## config.mk

```make
export PLATFORM = ihp-sg13g2
export DESIGN_NAME = div32_seq
export DESIGN_NICKNAME = d
export VERILOG_FILES = /design/src/rtl/alu32_pkg.sv /design/src/rtl/div32_sub.sv /design/src/rtl/div32_seq.sv
export SDC_FILE = /design/constraint.sdc
export NUM_CORES = 1
export LEC_CHECK = 0
export BUFFER_PORTS_ARGS = -buffer_cell sg13g2_buf_1
export CORE_UTILIZATION = 60
export DETAILED_ROUTE_END_ITERATION = 6
export PLACE_DENSITY_LB_ADDON = 0.25
export SLEW_MARGIN = 0
export SYNTH_ARGS = -nofsm -noshare
export SYNTH_HDL_FRONTEND = slang
export SYNTH_SLANG_ARGS = --single-unit
```

## constraint.sdc

```tcl
create_clock -name clk -period 3.7 [get_ports clk]
set_clock_uncertainty 0.2 [all_clocks]
set_input_delay 1.11 -clock clk [delete_from_list [all_inputs] [get_ports clk]]
set_output_delay 1.11 -clock clk [all_outputs]
set_load 0.1 [all_outputs]
```

## src/rtl/alu32_pkg.sv

```systemverilog
// alu32_pkg: shared types and constants for the ALU32 datapath and its sequential divider.
package alu32_pkg;
   typedef enum logic [1:0] {IDLE, RUN, DONE} div_state_e;
   localparam int DIV_W = 32;
   localparam logic [DIV_W-1:0] DIV_DBZ_QUOT = '1;
endpackage

```

## src/rtl/div32_sub.sv

```systemverilog
// div32_sub: W-bit ripple subtractor (a - b) as an inverted-b full-adder chain, carry-in 1.
module div32_sub #(
   parameter int W = 33
) (
   input  logic [W-1:0] a_i,
   input  logic [W-1:0] b_i,
   output logic [W-1:0] d_o,
   output logic         co_o
);
   logic [W:0] c;
   assign c[0] = 1'b1;
   for (genvar i = 0; i < W; i++) begin : g_fa
      assign d_o[i]  = a_i[i] ^ ~b_i[i] ^ c[i];
      assign c[i+1]  = (a_i[i] & ~b_i[i]) | (c[i] & (a_i[i] ^ ~b_i[i]));
   end
   assign co_o = c[W];
endmodule

```

## src/rtl/div32_seq.sv

```systemverilog
// div32_seq: multi-cycle restoring divider, one quotient bit per clock on a shared subtractor.
// Signed operation (signed_op port) is built only when DIV32_SIGNED_EN is defined.
module div32_seq
   import alu32_pkg::*;
#(
   parameter int N = DIV_W
) (
   input  logic         clk,
   input  logic         rst_n,
   input  logic         start,
   input  logic [N-1:0] dividend,
   input  logic [N-1:0] divisor,
`ifdef DIV32_SIGNED_EN
   input  logic         signed_op,
`endif
   output logic         busy,
   output logic         done,
   output logic [N-1:0] quotient,
   output logic [N-1:0] remainder,
   output logic         dbz
);
   localparam int CW = $clog2(N) + 1;
   div_state_e  state_q, state_d;
   logic [CW-1:0] cnt_q, cnt_d;
   logic [N:0]  p_q, p_d, p_sh, trial, p_nx;
   logic [N-1:0] q_q, q_d, q_nx, dvs_q, dvs_d, quot_d, rem_d, mag_a, mag_b, fin_q, fin_r;
   logic        dbz_d, co, unused_p;
   assign unused_p = p_q[N];
   assign p_sh = {p_q[N-1:0], q_q[N-1]};
   div32_sub #(.W(N + 1)) u_sub (
      .a_i  (p_sh),
      .b_i  ({1'b0, dvs_q}),
      .d_o  (trial),
      .co_o (co)
   );
   assign p_nx = co ? trial : p_sh;
   assign q_nx = {q_q[N-2:0], co};
`ifdef DIV32_SIGNED_EN
   logic sa, sb, neg_q, neg_d, rneg_q, rneg_d;
   assign sa    = signed_op & dividend[N-1];
   assign sb    = signed_op & divisor[N-1];
   assign mag_a = sa ? -dividend : dividend;
   assign mag_b = sb ? -divisor : divisor;
   assign fin_q = neg_q ? -q_nx : q_nx;
   assign fin_r = rneg_q ? -p_nx[N-1:0] : p_nx[N-1:0];
   always_ff @(posedge clk or negedge rst_n)
      if (!rst_n) begin
         neg_q  <= 1'b0;
         rneg_q <= 1'b0;
      end else begin
         neg_q  <= neg_d;
         rneg_q <= rneg_d;
      end
   always_comb begin
      neg_d  = neg_q;
      rneg_d = rneg_q;
      if (state_q != RUN && start && divisor != '0) begin
         neg_d  = sa ^ sb;
         rneg_d = sa;
      end
   end
`else
   assign mag_a = dividend;
   assign mag_b = divisor;
   assign fin_q = q_nx;
   assign fin_r = p_nx[N-1:0];
`endif
   always_ff @(posedge clk or negedge rst_n)
      if (!rst_n) begin
         state_q   <= IDLE;
         cnt_q     <= '0;
         p_q       <= '0;
         q_q       <= '0;
         dvs_q     <= '0;
         quotient  <= '0;
         remainder <= '0;
         dbz       <= 1'b0;
      end else begin
         state_q   <= state_d;
         cnt_q     <= cnt_d;
         p_q       <= p_d;
         q_q       <= q_d;
         dvs_q     <= dvs_d;
         quotient  <= quot_d;
         remainder <= rem_d;
         dbz       <= dbz_d;
      end
   always_comb begin
      state_d = state_q;
      cnt_d   = cnt_q;
      p_d     = p_q;
      q_d     = q_q;
      dvs_d   = dvs_q;
      quot_d  = quotient;
      rem_d   = remainder;
      dbz_d   = dbz;
      if (state_q == RUN) begin
         p_d   = p_nx;
         q_d   = q_nx;
         cnt_d = cnt_q - CW'(1);
         if (cnt_q == CW'(1)) begin
            state_d = DONE;
            quot_d  = fin_q;
            rem_d   = fin_r;
            dbz_d   = 1'b0;
         end
      end else if (start) begin
         if (divisor == '0) begin
            state_d = DONE;
            quot_d  = N'(DIV_DBZ_QUOT);
            rem_d   = dividend;
            dbz_d   = 1'b1;
         end else begin
            state_d = RUN;
            p_d     = '0;
            q_d     = mag_a;
            dvs_d   = mag_b;
            cnt_d   = CW'(N);
         end
      end else begin
         state_d = IDLE;
      end
   end
   always_comb begin
      busy = state_q == RUN;
      done = state_q == DONE;
   end
endmodule

```

==> results of run 1 <==
-- path summary, 6_finish.rpt --
path,startpoint,endpoint,slack [ps],cells after the start
max in group asynchronous,rst_n,q_q[11],1640,4
min in group asynchronous,rst_n,q_q[28],890,1
min,cnt_q[5],cnt_q[5],80,1
max reg2reg,dvs_q[6],remainder[10],660,14
min reg2reg,cnt_q[5],cnt_q[5],80,1
max,dvs_q[6],remainder[10],660,14
-- logic make-up after synthesis --
group,count (synthesis),share of synthesized area (%)
AND/OR/NAND/NOR,368,20.20
AO/OA/AOI/OAI,274,15.94
multiplexers,29,3.211
XOR/XNOR,57,5.049
flip-flops,169,50.52
buffers and inverters,112,5.082
-- worst max-delay path: cells and delay by family, from the launching register on --
kind / cells / cell delay [ps]
AND/OR/NAND/NOR: 7 / 1130
AO/OA/AOI/OAI: 4 / 780
buffers and inverters: 2 / 400
flip-flops: 1 / 230
XOR/XNOR: 1 / 150
-- cells in the mapped netlist --
library cell / n / area (µm²)
nand4_1: 4 / 43.55
buf_1: 62 / 450.0
nor2_1: 90 / 653.2
nor4_1: 18 / 196.0
and2_1: 6 / 54.43
buf_4: 3 / 43.55
nor2b_2: 1 / 12.70
a22oi_1: 4 / 43.39
nand2b_2: 1 / 14.52
or2_1: 5 / 45.36
nor2b_1: 31 / 281.2
nand3_1: 42 / 381.0
nor3_1: 24 / 217.7
buf_2: 7 / 63.50
xor2_1: 11 / 159.7
nand2b_1: 72 / 653.2
or3_1: 7 / 88.91
nand2_1: 37 / 268.5
o21ai_1: 135 / 1225
buf_8: 1 / 23.59
inv_1: 38 / 206.8
a221oi_1: 12 / 174.2
xnor2_1: 46 / 667.7
a21o_1: 15 / 190.5
and3_1: 7 / 88.91
nand3b_1: 6 / 76.20
dfrbpq_1: 169 / 8279
nor4_2: 3 / 65.32
mux2_1: 29 / 526.2
a21oi_1: 108 / 979.8
nor2_2: 10 / 108.9
buf_16: 1 / 45.36
or4_1: 2 / 29.03
and4_1: 1 / 14.52
nor3_2: 1 / 16.33
-- sequential cells by signal, indices dropped and copies added, names as in the netlist --
register / flops
state_q: 2
remainder: 32
dbz: 1
cnt_q: 6
p_q: 32
dvs_q: 32
quotient: 32
q_q: 32
-- metal layers --
metal / vias to the layer above / wire [µm] / GRT usage, %
Metal5: - / 17 / 0
Metal3: 163 / 16330 / 19.61
Metal1: 4027 / - / -
Metal4: 2 / 977 / 0.1546
Metal2: 3622 / 17470 / 26.93
-- through the flow --
step / instances / power (mW) / worst slack (ps) / cell area [µm²] / util (%)
2_1_floorplan: 1009 / 7.853 / 952.9 / 16390 / -
3_3_place_gp: 1172 / 8.681 / 423.8 / 17530 / 65.49
3_5_place_dp: 1172 / 8.759 / 392.4 / 17530 / 65.49
4_1_cts: 1230 / 10.70 / 683.2 / 19080 / 71.29
5_1_grt: 1230 / 11.24 / 392.5 / 19080 / 71.29
6_report: 1230 / 10.71 / 659.0 / 19080 / 71.29
-- cell type report --
type	instances	area share, %
Clock buffer	49	7.884
Sequential cell	169	43.40
Clock inverter	9	0.2568
Inverter	38	1.084
Timing Repair Buffer	237	9.244
Multi-Input combinational cell	728	38.14
-- power groups by stage --
stage / registers, mW / logic [mW] / clock network, mW
3_5_place_dp: 4.21 / 4.55 / 0
2_1_floorplan: 5.17 / 2.68 / 0
6_report: 4.20 / 4.61 / 1.90
4_1_cts: 4.20 / 4.60 / 1.90
5_1_grt: 4.28 / 4.98 / 1.98
3_3_place_gp: 4.20 / 4.48 / 0
==> metrics, run 1 <==
crit path DAT about 3100 ps; Die Height ~200 µm; share of power burned in registers 39.3%; Max stage delay cell, worst path a221oi_1; clock-pin transition on the worst setup and hold timing paths around 30 ps; most common cell after layout, fill and taps aside buf_1; TNS Setup 0 ps; Total GRT Usage 11.51%; CTS tree done; IO Port Bufs 133; Ports roughly 130; sequence of cells on the critical path nor2b_1, nor3_1, nor4_1, o21ai_1, a221oi_1, nor3_1, or3_1, a221oi_1, buf_1, or2_1, buf_1, nor2_1, xnor2_1, o21ai_1; deepest clock path buffer count 3; RSZ-0062 raised after global routing false; multi-input logic area about 0.0073 mm²; Post-DP HPWL 27.02 mm; Syn Area/Cell between 15 and 20 µm²; drt wl/cell roughly 28 µm; FF+latch count, synth approximately 170; global-route wire length before repair between 50 and 60 mm; Syn Nets between 1k and 1.5k; H-tree Lvls 5; Die W 200.3 µm; Initial Util between 60% and 70%; worst min path class flop to flop; most frequent cells in the layout buf_1 (229), dfrbpq_1 (169), o21ai_1 (135); Crit path largest cell delay between 300 and 400 ps; root buf cell buf_8; Tmin final approximately 3000 ps; row cnt 43; sequential cell area 0.008279 mm²; drt total wl 34.80 mm; CP Capture Type flop; Req. time, crit path 3730 ps; setup violators final 0; Gate Count Post-Synth 1,009; total congestion overflow 0; Post-CTS Resized 0; ANT cells 0; slew at the pin closest to its max-slew limit between 400 and 500 ps; hold buffer count at CTS 0; number of global-route vias before repair about 8.1k; Max Cap Viol 0; fmax 0.3288 GHz; drt first pass iters 5; share of cells above drive strength 1 a little under 6%; Nets ~1.3k; number of remaining DRC errors 0; WHS 84.79 ps; IR drop worst, VDD approximately 16 mV; startpoint types flop; remaining antenna violation count 0; Switching Share 39.36%; pwr dens about 560 mW/mm²; worst-path maximum fanout 8; pin count of the biggest net entering global routing 17; # Post-CTS Setup Buffers 0; fillcell total around 1.3k; Static Leak 602.6 nW; combinational share of power between 40% and 50%; status finished, violations left; pins over their fanout limit 1; CTS Buf Count between 40 and 50; worst-skew pair later-pin latency about 380 ps; Int Pwr roughly 6.5 mW; Setup CP Type flop to flop; drt first-iter violations 380; Core ar. roughly 0.027 mm²; Net Sw Power roughly 4.2 mW; YS warnings 1; worst rel slew slack about four fifths; Clock Power Share 17.7%; DIE AREA 0.04011 mm²; sequential area share after synthesis between 50% and 60%; Final Cycle Share between 80% and 90%; tap cells 0; GPL Wtd Cong around 0.53; failing checks fanout limit; clock sink total about 170; cell area after synthesis between 0.015 and 0.02 mm²; vias per inst around 6.4; final hold vios 0; layout overhead on the synthesized area 16.42%; via count 7,814; Slew Viols, Final 0; Cell variety after synth 35; initial antenna violation count 0
(Power assumes the default switching activity.)
==> inputs of run 2 (changes only) <==
- CORE_UTILIZATION: 60 -> 58
- clock period: 3.7 -> 3.2 ns (I/O delays scaled with it)
==> run 2 against run 1 <==
Against the previous run:
- the run still ends with fanout limit unresolved
- combinational power up 17%
- final cell count grew 1.3%
- critical path depth is 2 lower
- setup slack got worse by 310 ps
- critical path type is now primary input to flop
==> metrics, run 2 (synthesized netlist as in run 1, its figures left out) <==
Tmin final approximately 2900 ps; setup violators final 0; initial antenna violation count 0; GPL Wtd Cong around 0.55; Crit path largest cell delay roughly 450 ps; row cnt 44; Metal3 Wirelength between 15 and 20 mm; fmax 0.3503 GHz; IO Port Bufs around 130; total congestion overflow 0; pin count of the biggest net entering global routing 17; drt wl/cell 28.17 µm; worst-path maximum fanout 8; Req. time, crit path 3250 ps; Die Height roughly 200 µm; WL Metal4 roughly 1.1 mm; Ports approximately 130; Slew Viols, Final 0; via count 7,934; Post-CTS Resized 0; drt total wl around 35 mm; status finished, violations left; tap cells 0; Max Cap Viol 0; Total GRT Usage ~11%; worst rel slew slack 79.64%; CP Capture Type flop; Max stage delay cell, worst path nor4_1; Final Cycle Share between 80% and 90%; overall power roughly 12 mW; CTS Buf Count 49; Initial Util 58.82%; CP delay by family, top simple AND/OR/NAND/NOR gates; worst-skew pair later-pin latency 370 ps; clock sink total approximately 170; layout overhead on the synthesized area 17.07%; most frequent cells in the layout buf_1 (240), dfrbpq_1 (169), o21ai_1 (135); Core ar. approximately 0.028 mm²; Non-Filler Instances between 1k and 1.5k; slew at the pin closest to its max-slew limit 510.4 ps; crit path DAT 2910 ps; Inst Count DP ~1.2k; remaining antenna violation count 0; sequence of cells on the critical path buf_1, nor4_1, nand4_1, nor2_1, and3_1, nor2_1, inv_1, buf_2, buf_2, buf_1, nor2_1, a21oi_1; pins over their fanout limit 1; root buf cell buf_8; fillcell total about 1.3k; drt first-iter violations approximately 440; CTS tree done; Static Leak 675.6 nW; failing checks fanout limit; routed length on Metal2 roughly 18 mm; DIE AREA 0.04125 mm²; ANT cells 0; Die W between 200 and 250 µm; Nets about 1.3k; most common cell after layout, fill and taps aside buf_1; global-route wire length before repair around 54 mm; Post-DP HPWL ~28 mm; IR drop worst, VDD 9.408 mV; pwr dens roughly 650 mW/mm²; post-place instance area approximately 0.018 mm²; TNS Setup 0 ps; Setup CP Type primary input to flop; deepest clock path buffer count 3; uppermost routed layer Metal5; Finished Cell Area approximately 0.019 mm²; worst path bufs/invs 5; RSZ-0062 raised after global routing false; vias per inst 6.368; share of cells above drive strength 1 under 10%; H-tree Lvls 5; number of remaining DRC errors 0; clock-pin transition on the worst setup and hold timing paths 30 ps; drt first pass iters 5; most used cell along the critical path nor2_1; startpoint types primary input; worst min path class flop to flop; final hold vios 0; number of global-route vias before repair approximately 8k
## run 2: changes by cell type in the layout (fill, tap and decap cells not counted)
cell	delta
buf_1	+11
buf_2	+5
buf_4	+2
buf_8	-2
## run 2: metrics by stage
stage	utilization, %	setup WS (ps)	hold WS, ps
after floorplan	-	602.9	62.29
after global placement	63.25	77.57	79.52
after detailed placement	63.25	-7.594	80.72
after CTS	68.83	284.7	88.29
after global routing	68.86	195.1	110.0
final	68.86	345.0	85.71
## run 2: cell type report
| class | count | area (µm²) | share of cell area [%] |
|---|---|---|---|
| Inverter | 38 | 206.8 | 1.078 |
| Sequential cell | 169 | 8279 | 43.15 |
| Multi-Input combinational cell | 728 | 7276 | 37.92 |
| Timing Repair Buffer | 253 | 1871 | 9.750 |
| Clock buffer | 49 | 1504 | 7.840 |
| Clock inverter | 9 | 48.99 | 0.2553 |
## run 2: timing repair
item                                    4_1_cts  5_1_grt
endpoints found under the setup margin        0        1
hold buffers                                  0        0
setup buffers                                 0        1
## run 2: power by group
| part | internal, mW | switching [mW] |
|---|---|---|
| sequential | 4.31 | 0.554 |
| combinational | 1.75 | 3.65 |
| clock | 1.49 | 0.692 |
| total | 7.55 | 4.90 |
## run 2: layer usage
| metal | vias up | GRT usage, % |
|---|---|---|
| Metal3 | 204 | 18.42 |
| Metal4 | 4 | 0.1190 |
| Metal5 | - | 0 |
| Metal2 | 3672 | 27.59 |
| Metal1 | 4054 | - |
## run 2: path summary, 6_finish.rpt
kind | from | endpoint | slack, ps | depth (start not counted)
setup / recovery | divisor[16] | quotient[4] | 340 | 12
hold / removal | cnt_q[5] | cnt_q[5] | 90 | 1
setup reg to reg | dvs_q[0] | remainder[17] | 400 | 14
hold reg to reg | cnt_q[5] | cnt_q[5] | 90 | 1
max in group asynchronous | rst_n | dvs_q[31] | 1370 | 4
min in group asynchronous | rst_n | remainder[30] | 870 | 2
==> inputs of run 3 (changes only) <==
- CTS_BUF_LIST: default -> sg13g2_buf_16
==> run 3 against run 2 <==
Against the previous run:
- die area stayed put
- final cell count stayed put
- the run still ends with fanout limit unresolved
- via count is 0.39% higher
- critical path type unchanged
- sequential power hardly changed
- critical path depth stayed put
==> metrics, run 3 (synthesized netlist as in run 1, its figures left out) <==
pwr dens 669.5 mW/mm²; H-tree Lvls 5; failing checks fanout limit; CTS Buf Count 49; worst rel slew slack 78.40%; Inst Count DP 1,187; CTS tree done; combinational share of power slightly above 40%; startpoint types primary input; DIE AREA around 0.041 mm²; most frequent cells in the layout buf_1 (240), dfrbpq_1 (169), o21ai_1 (135); Post-DP HPWL about 28 mm; setup violators final 0; Metal3 Wirelength around 16 mm; row cnt 44; Initial Util between 50% and 60%; RSZ-0062 raised after global routing false; drt total wl 35.79 mm; drt first pass iters 5; total congestion overflow 0; share of cells above drive strength 1 under 10%; share of power burned in registers between 30% and 40%; crit path DAT approximately 2900 ps; CP Capture Type flop; status finished, violations left; layout overhead on the synthesized area 21.46%; Final WS setup 239.1 ps; vias per inst approximately 6.4; most common cell after layout, fill and taps aside buf_1; IO Port Bufs roughly 130; pre-CTS setup slack -7.594 ps; worst min path class flop to flop; number of remaining DRC errors 0; Crit path largest cell delay 470 ps; root buf cell buf_16; ANT cells 0; Core ar. between 0.02 and 0.03 mm²; clock-pin transition on the worst setup and hold timing paths ~20 ps; clock sink total 169; IR drop worst, VDD 8.780 mV; number of global-route vias before repair between 8k and 9k; Net Sw Power around 5.0 mW; Die Height 203.1 µm; Clock Power Share between 20% and 30%; Max Cap Viol 0; WL Metal4 1.132 mm; via count between 7k and 8k; Die W about 200 µm; initial antenna violation count 0; pins over their fanout limit 1; Int Pwr roughly 8.3 mW; uppermost routed layer Metal5; Total GRT Usage between 10% and 20%; Tmin final about 3000 ps; Req. time, crit path 3150 ps; GPL Wtd Cong 0.5497; fmax roughly 0.34 GHz; drt wl/cell around 29 µm; sequence of cells on the critical path buf_1, nor4_1, nand4_1, nor2_1, and3_1, nor2_1, inv_1, buf_2, buf_2, buf_1, nor2_1, a21oi_1; Non-Filler Instances between 1k and 1.5k; Static Leak roughly 660 nW; tap cells 0; routed length on Metal2 18.42 mm; pin count of the biggest net entering global routing 17; most used cell along the critical path nor2_1; Switching Share a little under two fifths; global-route wire length before repair between 50 and 60 mm; Ports ~130; Nets approximately 1.3k; worst-skew pair later-pin latency ~290 ps; remaining antenna violation count 0; drt first-iter violations between 400 and 500; Setup CP Type primary input to flop; Final Cycle Share between 90% and 100%; Max stage delay cell, worst path nor4_1; Slew Viols, Final 0; worst-path maximum fanout 8; slew at the pin closest to its max-slew limit 541.5 ps; final hold vios 0; deepest clock path buffer count 3
## run 3: cell types whose count changed in the layout (fill, tap and decap cells not counted)
cell	previous run	this run
buf_16	16	49
buf_8	33	0
## run 3: worst paths after layout
path	from	end	slack [ps]	depth (start not counted)
min in group asynchronous	rst_n	remainder[30]	960	2
hold reg to reg	cnt_q[5]	cnt_q[5]	80	1
setup reg to reg	dvs_q[0]	remainder[15]	410	14
setup / recovery	divisor[16]	quotient[14]	240	12
max in group asynchronous	rst_n	dvs_q[18]	1270	4
hold / removal	cnt_q[5]	cnt_q[5]	80	1
## run 3: metrics by stage
step	hold WS, ps	util, %	power [mW]	instance area (µm²)	setup TNS [ps]
floorplan	62.29	-	9.080	16390	0
global placement	79.52	63.25	10.11	17620	0
detailed placement	80.72	63.25	10.20	17620	-9.153
CTS	86.96	71.41	13.31	19890	0
global route	108.4	71.44	13.93	19900	0
finish	84.49	71.44	13.33	19900	0
## run 3: worst max-delay path, delay by kind of cell
kind | cells | cell delay [ps]
and+or+nand+nor | 6 | 1280
buffers and inverters | 5 | 580
AOI/OAI and AO/OA | 1 | 80
## run 3: cell type report
class                      count  area (µm²)
sequential                   169        8279
fill                        1203        7958
multi-input combinational    728        7276
clock buffer                  49        2223
timing repair buffer         253        1871
inverter                      38       206.8
clock inverter                 9       48.99
## run 3: power by group through the flow
| stage | logic [mW] | clock network, mW | registers, mW |
|---|---|---|---|
| 3_5_place_dp | 5.32 | 0 | 4.87 |
| 2_1_floorplan | 3.10 | 0 | 5.98 |
| 4_1_cts | 5.39 | 3.05 | 4.87 |
| 3_3_place_gp | 5.25 | 0 | 4.86 |
| 6_report | 5.41 | 3.04 | 4.87 |
| 5_1_grt | 5.84 | 3.13 | 4.96 |
## run 3: routing by layer
| metal | up-vias | global-route usage (%) |
|---|---|---|
| Metal5 | - | 0 |
| Metal2 | 3668 | 29.02 |
| Metal3 | 226 | 18.28 |
| Metal1 | 4069 | - |
| Metal4 | 2 | 0 |
## run 3: timing repair
item	CTS	global route
endpoints found under the setup margin	0	2
setup buffers	0	1
hold buffers	0	0
resized for setup	0	0
